## config.mk

```make
export PLATFORM = asap7
export DESIGN_NAME = pipe_seg_fifo
export DESIGN_NICKNAME = d
export VERILOG_FILES = /design/src/rtl/pipe_seg_fifo_pkg.sv /design/src/rtl/pipe_seg_fifo.sv
export SDC_FILE = /design/constraint.sdc
export NUM_CORES = 1
export LEC_CHECK = 0
export BUFFER_PORTS_ARGS = -buffer_cell BUFx2_ASAP7_75t_R
export CAP_MARGIN = 15
export CORE_ASPECT_RATIO = 0.75
export CORE_MARGIN = 1.2
export CORE_UTILIZATION = 60
export CORNER = BC
export DETAILED_ROUTE_END_ITERATION = 10
export PLACE_DENSITY = 0.91
export RECOVER_POWER = 50
export SETUP_SLACK_MARGIN = 50.0
export SLEW_MARGIN = 20
export SYNTH_ARGS = -nofsm -noshare
export SYNTH_HDL_FRONTEND = slang
export SYNTH_SLANG_ARGS = --single-unit
```

## constraint.sdc

```tcl
# times in ps, capacitances in fF
create_clock -name clk -period 270 [get_ports clk]
set_clock_uncertainty 15 [all_clocks]
set_input_delay 13.5 -clock clk [delete_from_list [all_inputs] [get_ports clk]]
set_output_delay 13.5 -clock clk [all_outputs]
set_load 5 [all_outputs]
```

## src/rtl/pipe_seg_fifo_pkg.sv

```systemverilog
// Shared pipeline-segment definitions: reset PC, bubble instruction and the
// default {pc, inst} payload carried between front-end stages.
package pipe_seg_fifo_pkg;

    localparam logic [31:0] PC_RST = 32'h8000_0000;
    localparam logic [31:0] NOP    = 32'h0000_0013;  // addi x0, x0, 0

    localparam logic TRUE  = 1'b1;
    localparam logic FALSE = 1'b0;

    typedef struct packed {
        logic [31:0] pc;
        logic [31:0] inst;
    } seg_payload_t;

    localparam seg_payload_t SEG_BUBBLE = '{pc: PC_RST, inst: NOP};

    function automatic seg_payload_t seg_pack(input logic [31:0] pc, input logic [31:0] inst);
        seg_payload_t p;
        p.pc   = pc;
        p.inst = inst;
        return p;
    endfunction

endpackage

```

## src/rtl/pipe_seg_fifo.sv

```systemverilog
// DEPTH-entry first-word-fall-through buffer between two pipeline stages,
// with valid/ready on both sides, registered ready and a synchronous flush.
module pipe_seg_fifo
    import pipe_seg_fifo_pkg::*;
#(
    parameter int unsigned       DATA_W     = 64,
    parameter int unsigned       DEPTH      = 2,
    parameter logic [DATA_W-1:0] EMPTY_DATA = DATA_W'(SEG_BUBBLE),
    parameter int unsigned       CNT_W      = $clog2(DEPTH + 1)
) (
    input  logic              clk,
    input  logic              rst,
    input  logic              flush_i,
    input  logic              in_valid,
    output logic              in_ready,
    input  logic [DATA_W-1:0] in_data,
    output logic              out_valid,
    input  logic              out_ready,
    output logic [DATA_W-1:0] out_data,
    output logic [CNT_W-1:0]  count
);

    localparam int unsigned PTR_W = $clog2(DEPTH);

    if (DEPTH < 2 || (DEPTH & (DEPTH - 1)) != 0) begin : g_bad_depth
        $error("pipe_seg_fifo: DEPTH must be a power of two and at least 2");
    end

    logic [DATA_W-1:0] mem [DEPTH];
    logic [PTR_W-1:0]  wr_ptr;
    logic [PTR_W-1:0]  rd_ptr;
    logic [CNT_W-1:0]  count_q;
    logic              full;
    logic              empty;
    logic              push;
    logic              pop;

    // Status is derived from the registered count only, so in_ready has no
    // combinational dependence on out_ready.
    always_comb begin
        full      = (count_q == CNT_W'(DEPTH));
        empty     = (count_q == '0);
        in_ready  = !full;
        out_valid = !empty;
        push      = in_valid && !full && !flush_i;
        pop       = !empty && out_ready && !flush_i;
        out_data  = empty ? EMPTY_DATA : mem[rd_ptr];
        count     = count_q;
    end

    always_ff @(posedge clk or negedge rst) begin
        if (!rst) begin
            wr_ptr  <= '0;
            rd_ptr  <= '0;
            count_q <= '0;
        end else if (flush_i) begin
            wr_ptr  <= '0;
            rd_ptr  <= '0;
            count_q <= '0;
        end else begin
            if (push) begin
                wr_ptr <= wr_ptr + PTR_W'(1);
            end
            if (pop) begin
                rd_ptr <= rd_ptr + PTR_W'(1);
            end
            unique case ({push, pop})
                2'b10:   count_q <= count_q + CNT_W'(1);
                2'b01:   count_q <= count_q - CNT_W'(1);
                default: count_q <= count_q;
            endcase
        end
    end

    // Payload storage carries no reset; stale entries are masked by count.
    always_ff @(posedge clk) begin
        if (push) begin
            mem[wr_ptr] <= in_data;
        end
    end

endmodule

```

## asap7_excerpts/config.mk

```make
# Some lines of asap7/config.mk
# A value set with ?= is a default, which the design's own settings replace.
export DONT_USE_CELLS          = *x1p*_ASAP7* *xp*_ASAP7*
export DONT_USE_CELLS          += SDF* ICG*
export IO_PLACER_H             ?= M4
export IO_PLACER_V             ?= M5
export MIN_ROUTING_LAYER       ?= M2
export MIN_CLK_ROUTING_LAYER   ?= M4
export MAX_ROUTING_LAYER       ?= M7
```

## asap7_excerpts/tech.lef

```lef
# Some lines of asap7/lef/asap7_tech_1x_201209.lef
LAYER M2
  TYPE ROUTING ;
  DIRECTION HORIZONTAL ;
  WIDTH 0.018 ;
  PITCH 0.045 0.036 ;
END M2
LAYER M3
  TYPE ROUTING ;
  DIRECTION VERTICAL ;
  PITCH 0.036 ;
  WIDTH 0.018 ;
END M3
LAYER M4
  TYPE ROUTING ;
  DIRECTION HORIZONTAL ;
  PITCH 0.048 ;
  WIDTH 0.024 ;
END M4
LAYER M5
  TYPE ROUTING ;
  DIRECTION VERTICAL ;
  PITCH 0.048 ;
  WIDTH 0.024 ;
END M5
LAYER M6
  TYPE ROUTING ;
  DIRECTION HORIZONTAL ;
  PITCH 0.064 ;
  WIDTH 0.032 ;
END M6
LAYER M7
  TYPE ROUTING ;
  DIRECTION VERTICAL ;
  PITCH 0.064 ;
  WIDTH 0.032 ;
  TYPE ROUTING ;
  DIRECTION VERTICAL ;
END M7
# Some lines of asap7/lef/asap7sc7p5t_28_R_1x_220121a.lef
SITE asap7sc7p5t
  CLASS CORE ;
  SIZE 0.054 BY 0.270 ;
END asap7sc7p5t
```

## asap7_excerpts/setRC.tcl

```tcl
# Some lines of asap7/setRC.tcl
# Resistance in kohm and capacitance in fF, per um of wire. Final timing uses extracted values instead.
set_layer_rc -layer M2 -resistance 4.62311E-02 -capacitance 1.84542E-01
set_layer_rc -layer M3 -resistance 3.63251E-02 -capacitance 1.53955E-01
set_layer_rc -layer M4 -resistance 2.03083E-02 -capacitance 1.89434E-01
set_layer_rc -layer M5 -resistance 1.93005E-02 -capacitance 1.71593E-01
set_layer_rc -layer M6 -resistance 1.18619E-02 -capacitance 1.76146E-01
set_layer_rc -layer M7 -resistance 1.25311E-02 -capacitance 1.47030E-01
set_wire_rc -signal -resistance 3.23151E-02 -capacitance 1.73323E-01
set_wire_rc -clock -resistance 5.13971E-02 -capacitance 1.44549E-01
```

## asap7_excerpts/cells.lib

```liberty
/* An excerpt, not the whole library; the values are those that the flow read. Cells: for some kinds
   of gate, the type with the most instances after synthesis. Some cells of the worst setup path
   after synthesis are included. Some of that path's arcs have their delay table, in full. All files
   have the units and conditions of the first. Other cells, attributes and tables are omitted. */
/* asap7/lib/NLDM/asap7sc7p5t_AO_RVT_FF_nldm_211120.lib.gz */
library (asap7sc7p5t_AO_RVT_FF_nldm_211120) {
  delay_model : table_lookup;
  capacitive_load_unit (1,ff);
  leakage_power_unit : "1pW";
  time_unit : "1ps";
  voltage_unit : "1V";
  input_threshold_pct_fall : 50;
  input_threshold_pct_rise : 50;
  nom_temperature : 0;
  nom_voltage : 0.77;
  output_threshold_pct_fall : 50;
  output_threshold_pct_rise : 50;
  slew_lower_threshold_pct_fall : 10;
  slew_lower_threshold_pct_rise : 10;
  slew_upper_threshold_pct_fall : 90;
  slew_upper_threshold_pct_rise : 90;
  operating_conditions (PVT_0P77V_0C) {
    process : 1;
    temperature : 0;
    voltage : 0.77;
  }
  cell (AO21x1_ASAP7_75t_R) {
    area : 0.08748;
    leakage_power () {
      value : 82.0151;
    }
    pin (Y) {
      direction : output;
      function : "(A1 * A2) + (B)";
      max_capacitance : 46.08;
    }
    pin (A1) {
      direction : input;
      capacitance : 0.620008;
      rise_capacitance : 0.620008;
      fall_capacitance : 0.611597;
    }
    pin (A2) {
      direction : input;
      capacitance : 0.634173;
      rise_capacitance : 0.634173;
      fall_capacitance : 0.634001;
    }
    pin (B) {
      direction : input;
      capacitance : 0.634463;
      rise_capacitance : 0.626818;
      fall_capacitance : 0.634463;
    }
  }
}
/* asap7/lib/NLDM/asap7sc7p5t_INVBUF_RVT_FF_nldm_220122.lib.gz */
library (asap7sc7p5t_INVBUF_RVT_FF_nldm_211120) {
  lu_table_template (delay_template_7x7_x1) {
    variable_1 : input_net_transition;
    variable_2 : total_output_net_capacitance;
  }
  cell (BUFx6f_ASAP7_75t_R) {
    area : 0.1458;
    pin (Y) {
      direction : output;
      function : "A";
      max_capacitance : 184.32;
      timing () {
        related_pin : "A";
        timing_sense : positive_unate;
        timing_type : combinational;
        cell_rise (delay_template_7x7_x1) {
          index_1 ("5, 10, 20, 40, 80, 160, 320");
          index_2 ("2.88, 5.76, 11.52, 23.04, 46.08, 92.16, 184.32");
          values ( \
            "11.1796, 12.8783, 15.8158, 21.211, 31.6714, 52.4367, 93.878", \
            "12.7552, 14.4453, 17.3573, 22.7503, 33.1754, 54.0266, 95.4381", \
            "15.2904, 17.0001, 19.9247, 25.3504, 35.7968, 56.5456, 97.9057", \
            "18.7636, 20.5212, 23.5191, 28.9429, 39.4394, 60.216, 101.649", \
            "23.2679, 25.1298, 28.2278, 33.6601, 44.03, 64.9119, 106.453", \
            "28.7549, 30.8306, 34.1025, 39.6278, 50.11, 70.8639, 112.367", \
            "34.8474, 37.2272, 40.9109, 46.8083, 57.3144, 77.7961, 119.399" \
          );
        }
      }
    }
    pin (A) {
      direction : input;
      capacitance : 1.33316;
      rise_capacitance : 1.33316;
      fall_capacitance : 1.32962;
    }
  }
  cell (INVx1_ASAP7_75t_R) {
    area : 0.04374;
    leakage_power () {
      value : 32.6162;
    }
    pin (Y) {
      direction : output;
      function : "!A";
      max_capacitance : 46.08;
    }
    pin (A) {
      direction : input;
      capacitance : 0.683716;
      rise_capacitance : 0.683678;
      fall_capacitance : 0.683716;
    }
  }
  cell (INVx5_ASAP7_75t_R) {
    area : 0.10206;
    pin (Y) {
      direction : output;
      function : "!A";
      max_capacitance : 184.32;
      timing () {
        related_pin : "A";
        timing_sense : negative_unate;
        timing_type : combinational;
        cell_rise (delay_template_7x7_x1) {
          index_1 ("5, 10, 20, 40, 80, 160, 320");
          index_2 ("2.88, 5.76, 11.52, 23.04, 46.08, 92.16, 184.32");
          values ( \
            "4.66341, 6.25112, 9.39835, 15.57, 27.9205, 52.5381, 101.83", \
            "5.95016, 7.91316, 11.0604, 17.2807, 29.599, 54.2044, 103.497", \
            "7.76345, 10.3755, 14.3689, 20.7439, 32.9083, 57.5818, 106.967", \
            "10.2751, 13.7184, 19.1328, 27.262, 40.0194, 64.739, 113.874", \
            "13.8298, 18.3732, 25.7223, 36.6503, 53.0296, 78.6271, 127.775", \
            "19.0546, 25.2255, 34.7286, 49.5907, 71.4266, 104.524, 155.611", \
            "26.9671, 35.004, 47.7473, 67.4815, 96.847, 141.231, 207.627" \
          );
        }
      }
    }
    pin (A) {
      direction : input;
      capacitance : 3.22842;
      rise_capacitance : 3.22842;
      fall_capacitance : 3.22213;
    }
  }
}
/* asap7/lib/NLDM/asap7sc7p5t_OA_RVT_FF_nldm_211120.lib.gz */
library (asap7sc7p5t_OA_RVT_FF_nldm_211120) {
  lu_table_template (delay_template_7x7_x1) {
    variable_1 : input_net_transition;
    variable_2 : total_output_net_capacitance;
  }
  cell (OA211x2_ASAP7_75t_R) {
    area : 0.11664;
    pin (Y) {
      direction : output;
      function : "(A1 * B * C) + (A2 * B * C)";
      max_capacitance : 92.16;
      timing () {
        related_pin : "A2";
        timing_sense : positive_unate;
        timing_type : combinational;
        cell_rise (delay_template_7x7_x1) {
          index_1 ("5, 10, 20, 40, 80, 160, 320");
          index_2 ("1.44, 2.88, 5.76, 11.52, 23.04, 46.08, 92.16");
          values ( \
            "18.9111, 21.8162, 26.5838, 34.8816, 50.3888, 80.7696, 141.318", \
            "20.1129, 22.9737, 27.7527, 36.0549, 51.5741, 81.9599, 142.505", \
            "22.9453, 25.7867, 30.5321, 38.8452, 54.363, 84.7548, 145.299", \
            "27.1119, 30.025, 34.8583, 43.2293, 58.7488, 89.155, 149.69", \
            "32.6219, 35.5712, 40.3539, 48.7718, 64.4179, 94.6897, 155.235", \
            "39.4536, 42.5448, 47.4759, 55.8553, 71.3019, 101.83, 162.8", \
            "46.9793, 50.5688, 55.9108, 64.4178, 79.9868, 110.3, 170.976" \
          );
        }
      }
    }
    pin (A1) {
      direction : input;
      capacitance : 0.541166;
      rise_capacitance : 0.536639;
      fall_capacitance : 0.541166;
    }
    pin (A2) {
      direction : input;
      capacitance : 0.570419;
      rise_capacitance : 0.570067;
      fall_capacitance : 0.570419;
    }
    pin (B) {
      direction : input;
      capacitance : 0.437017;
      rise_capacitance : 0.437017;
      fall_capacitance : 0.430291;
    }
    pin (C) {
      direction : input;
      capacitance : 0.447261;
      rise_capacitance : 0.447261;
      fall_capacitance : 0.439142;
    }
  }
}
/* asap7/lib/NLDM/asap7sc7p5t_SIMPLE_RVT_FF_nldm_211120.lib.gz */
library (asap7sc7p5t_SIMPLE_RVT_FF_nldm_250407) {
  cell (AND3x1_ASAP7_75t_R) {
    area : 0.08748;
    cell_leakage_power : 64.4823;
    leakage_power () {
      value : 64.4823;
    }
    pin (Y) {
      direction : output;
      function : "(A * B * C)";
      max_capacitance : 46.08;
    }
    pin (A) {
      direction : input;
      capacitance : 0.653322;
      rise_capacitance : 0.652422;
      fall_capacitance : 0.653322;
    }
    pin (B) {
      direction : input;
      capacitance : 0.612447;
      rise_capacitance : 0.612447;
      fall_capacitance : 0.601276;
    }
    pin (C) {
      direction : input;
      capacitance : 0.645417;
      rise_capacitance : 0.645417;
      fall_capacitance : 0.633478;
    }
  }
  cell (NAND2x1_ASAP7_75t_R) {
    area : 0.08748;
    cell_leakage_power : 73.0228;
    leakage_power () {
      value : 73.0228;
    }
    pin (Y) {
      direction : output;
      function : "(!A) + (!B)";
      max_capacitance : 46.08;
    }
    pin (A) {
      direction : input;
      capacitance : 1.07898;
      rise_capacitance : 1.07898;
      fall_capacitance : 1.04531;
    }
    pin (B) {
      direction : input;
      capacitance : 1.08055;
      rise_capacitance : 1.07894;
      fall_capacitance : 1.08055;
    }
  }
}
/* asap7/lib/NLDM/asap7sc7p5t_SEQ_RVT_FF_nldm_220123.lib */
library (asap7sc7p5t_SEQ_RVT_FF_nldm_220123) {
  cell (DFFHQNx1_ASAP7_75t_R) {
    area : 0.2916;
    leakage_power () {
      value : 150.698;
    }
    pin (QN) {
      direction : output;
      function : "IQN";
      max_capacitance : 46.08;
    }
    pin (CLK) {
      direction : input;
      capacitance : 0.52201;
      rise_capacitance : 0.517449;
      fall_capacitance : 0.52201;
    }
    pin (D) {
      direction : input;
      capacitance : 0.62135;
      rise_capacitance : 0.62135;
      fall_capacitance : 0.619256;
    }
    ff (IQN,IQNN) {
      clocked_on : "CLK";
      next_state : "!D";
    }
  }
}
```

# Cells and area after synthesis, for the excerpt's cell types
[synth_cell_usage] cell_type="DFFHQNx1" count=128 area_um2=37.325
[synth_cell_usage] cell_type="AO21x1" count=116 area_um2=10.148
[synth_cell_usage] cell_type="INVx1" count=69 area_um2=3.018
[synth_cell_usage] cell_type="NAND2x1" count=66 area_um2=5.774
[synth_cell_usage] cell_type="AND3x1" count=65 area_um2=5.686
[synth_cell_usage] cell_type="OA211x2" count=62 area_um2=7.232
[synth_cell_usage] cell_type="BUFx6f" count=14 area_um2=2.041
[synth_cell_usage] cell_type="INVx5" count=1 area_um2=0.102
[synth_cell_usage] cell_type="other types (16)" count=154 area_um2=17.117
[synth_cell_usage] cell_type="total" count=675 area_um2=88.442

# Cell delays on the worst setup path before layout
# No wires, ideal clock.
[synth_launch] path_type="register to register" launch_clk_at_ps=0.0
[synth_arcs] cell_type="DFFASRHQNx1" arc="CLK->QN" edge_in_out="rise->fall" in_slew_ps=0.0 fanout=1 output_load_fF=1.33 arc_delay_ps=38.3
[synth_arcs] cell_type="BUFx6f" arc="A->Y" edge_in_out="fall->fall" in_slew_ps=18.3 fanout=7 output_load_fF=8.67 arc_delay_ps=18.9
[synth_arcs] cell_type="INVx5" arc="A->Y" edge_in_out="fall->rise" in_slew_ps=11.0 fanout=3 output_load_fF=6.02 arc_delay_ps=8.3
[synth_arcs] cell_type="OA211x2" arc="A2->Y" edge_in_out="rise->rise" in_slew_ps=10.3 fanout=4 output_load_fF=7.24 arc_delay_ps=30.0
[synth_arcs] cell_type="BUFx12f" arc="A->Y" edge_in_out="rise->rise" in_slew_ps=27.2 fanout=10 output_load_fF=14.60 arc_delay_ps=19.8
[synth_arcs] cell_type="BUFx6f" arc="A->Y" edge_in_out="rise->rise" in_slew_ps=12.7 fanout=10 output_load_fF=6.45 arc_delay_ps=15.5
[synth_arcs] cell_type="AND3x1" arc="C->Y" edge_in_out="rise->rise" in_slew_ps=9.9 fanout=1 output_load_fF=0.63 arc_delay_ps=17.5
[synth_arcs] cell_type="AO21x2" arc="B->Y" edge_in_out="rise->rise" in_slew_ps=8.8 fanout=1 output_load_fF=0.62 arc_delay_ps=11.7
[synth_capture] arrival_ps=159.9 required_time_ps=240.0 path_slack_ps=80.0

==> results by group <==
Yosys
  • XOR/XNOR Fraction of Synth Area: less than 1%
  • Post-synthesis adder-cell area fraction: 0%
  • Area leader, netlist: DFFHQNx1
  • Avg Cell Area, Syn: 0.131 um^2
  • Simple-Gate Fraction of Synth Area: 14.3%
  • Seq cells post-synth: 132
  • Syn. warnings: 1
  • Number of distinct library cells after synthesis: 24
  • Post-synth top area share: 42.2%
  • Post-Syn Area: 88.4 um^2
  • Largest family of logic cells by synthesized area: compound AO/OA/AOI/OAI gates
  • Sequential area share after synthesis: 43.9%
  • Synth area leaders: DFFHQNx1 42%, AO21x1 11%, AOI21x1 8.7%
  • Post-synthesis compound-gate area fraction: 30.9%
  • Post-Synthesis Cells: between 600 and 700

Layout
  • Layout Utilization: 91.2%
  • Ant diodes: 0
  • Finished Layout Cells: 1221
  • Commonest non-fill, non-tap cells in the layout: 430 x BUFx2, 128 x DFFHQNx1, 116 x AO21x1, 68 x NAND2x1, 67 x INVx1
  • Finished Cell Area: 130 um^2
  • Fill cell count: 402
  • Leading cell type in the layout, fill and taps excluded: BUFx2
  • Synthesis-to-layout area growth: 47.4%
  • Share of cells above drive strength 1: 54.7%
  • Nets@finish: 1201

STA
  • Fin. max-slew vios: 0
  • Final TNS setup: 0 ps
  • Period Utilization, post-route: a little over nine tenths
  • Final worst slack: around 16 ps
  • Slew margin rel.: 57.7%
  • Worst Tran Pin Value: 135 ps
  • Hold_ws: -0.315 ps
  • Setup violations, final: 0
  • Hold Fails Final Rpt: 2
  • Min cycle time layout: 254 ps
  • RSZ-0062 raised after global routing: yes
  • Fmax: a little under 4 GHz

Power
  • Switching fraction of total power: 30.9%
  • Worst vdd ir: 0.00819 V
  • Sequential share of power: roughly two fifths
  • Cell-internal power: ~2 mW
  • Static Leak: 81.9 nW
  • Sw Pwr: 912 uW
  • Comb power frac: 31.2%
  • Total power: slightly below 3 mW
  • Clock Power Share: 28.7%
  • Pwr Density: 22600 nW/um^2

Clock tree
  • TritonCTS clock tree: built
  • Clk slew on worst S/H paths: 12 ps
  • H-Tree Depth: 4
  • Root Buffer: BUFx4
  • CTS sink count: 132
  • Clock Latency Late Sink: 62 ps
  • Inserted Clock Buffers: 17
  • Clk buf depth: 2

Status
  • Failing checks: hold timing
  • Outcome: complete, but fails checks

Die
  • Core area: 143 um^2
  • FP Rows: 38
  • Initial core utilization: 61.9%
  • DIE HEIGHT: 12.9 um
  • Die Span X: 16.4 um
  • I/O pin cnt: between 100 and 150
  • Die area: 212 um^2

Placement
  • Dpl cells: 840
  • Post-DP HPWL: 1240 um
  • Pre-CTS setup slack: ~46 ps
  • Gp weighted congestion: 0.519
  • Area after DPL: ~96 um^2
  • IO Port Bufs: 136

Worst hold path
  • WHS Path Cells: 6
  • Hold Path End: mem[0][48]
  • Worst Hold Class: primary input to flop
  • Hold Path Origin: in_data[48]

Detailed routing
  • Final ANT Viol Nets: 0
  • Initial DRC Count: 322
  • Wire per inst: about 2.4 um
  • Residual DRC count: 0
  • Final WL: approximately 3000 um
  • First-pass iteration count of the detailed router: 4
  • Via count: 8948
  • DR vias/cell: 7.33

Global route
  • Overflow after GRT: 0
  • Largest net degree at the start of global routing: 69
  • Total GRT Usage: 13.4%
  • Vias in the first global route: between 7000 and 8000
  • Global-route wire length before repair: roughly 3600 um

Job
  • Max-cap violations: 0

Worst setup path
  • Crit. End Element: flop
  • R2R setup slack: approximately 16 ps
  • Critical Path RT: 309 ps
  • Critical Path AT: 293 ps
  • Setup crit start: count[0]
  • Top delay family on crit path: buffers and inverters
  • CP startpoint kind: flop
  • Critical path class: flop to flop
  • Buf/Inv on CP: 3
  • Cell mode on critical path: BUFx2
  • R2R Path End: mem[1][46]
  • Worst r2r src: count[0]
  • Crit-path max cell delay: 60 ps
  • Critical-path cell list: BUFx2 -> INVx5 -> OA211x2 -> BUFx2 -> AND3x1 -> AO21x2
  • Worst path slowest cell: BUFx2
  • R2R depth: 6
  • Crit-path max FO: 36
how the worst max path moves through the flow:
stage | to | slack (ps) | depth (start not counted)
finish | mem[1][46] | 16 | 6
CTS | out_data[62] | 33 | 5
floorplan | mem[1][13] | 80 | 7
detailed placement | mem[1][59] | 46 | 5
global placement | mem[1][59] | 49 | 5
global route | mem[1][15] | 15 | 7
final cells by class:
type                       count  area [um^2]  share of cell area, %
clock buffer                  24         4.86                   3.72
clock inverter                 8        0.700                  0.537
inverter                      70         3.15                   2.42
multi-input combinational    411         40.3                   31.0
sequential                   132         38.8                   29.8
tap                           76         2.22                   1.70
tie                            4        0.175                  0.134
timing repair buffer         496         40.1                   30.7
sequential cells by signal, indices dropped and copies added (netlist names):
signal / count
mem: 128
rd_ptr: 1
wr_ptr: 1
count: 2
power by group through the flow:
stage,combinational (mW),clock (mW),sequential [mW]
floorplan,0.610,0,1.18
global placement,0.693,0,1.19
detailed placement,0.707,0,1.20
CTS,0.816,0.836,1.17
global route,0.945,0.866,1.19
finish,0.919,0.848,1.18
synthesized netlist by cell type (all sizes together):
cell type	instances
DFFASRHQN	4
OA211	62
NOR3	1
BUF	63
AND2	8
AND3	65
OR3	1
NAND2	67
TIEHI	1
AO21	136
INV	70
OA21	2
DFFHQN	128
AOI21	66
XNOR2	1
per-layer routing:
metal	vias up	global-route usage [%]	share of wire (%)	wire length (um)
M1	3209	-	-	-
M6	2	0	0	0
M4	160	4.63	14	403
M5	2	4.32	5.3	157
M2	4604	27.9	28	844
M7	-	0	0.13	4
M3	971	28.6	53	1560
cells by family (layout without fill, tap and decap cells):
logic type      after synthesis  count (layout)
buf+inv                     133             598
compound gates              266             266
simple gates                142             144
other cells                   1               4
xor+xnor                      1               1
flops                       132             132
worst register-to-register path: stages (launching register included):
cell	delay, ps
DFFASRHQNx1	45
BUFx2	28
INVx5	9
OA211x2	30
BUFx2	62
AND3x1	44
AO21x2	15
what timing repair did:
| action | 4_1_cts | 5_1_grt |
|---|---|---|
| gates cloned | 7 | 4 |
| pin swaps | 2 | 7 |
| resized for setup | 95 | 28 |
| setup endpoints to repair | 65 | 141 |
| hold endpoints to repair | 136 | 104 |
| hold buffers | 178 | 151 |
| setup buffers | 5 | 4 |
Power figures use the tool's default switching activity.
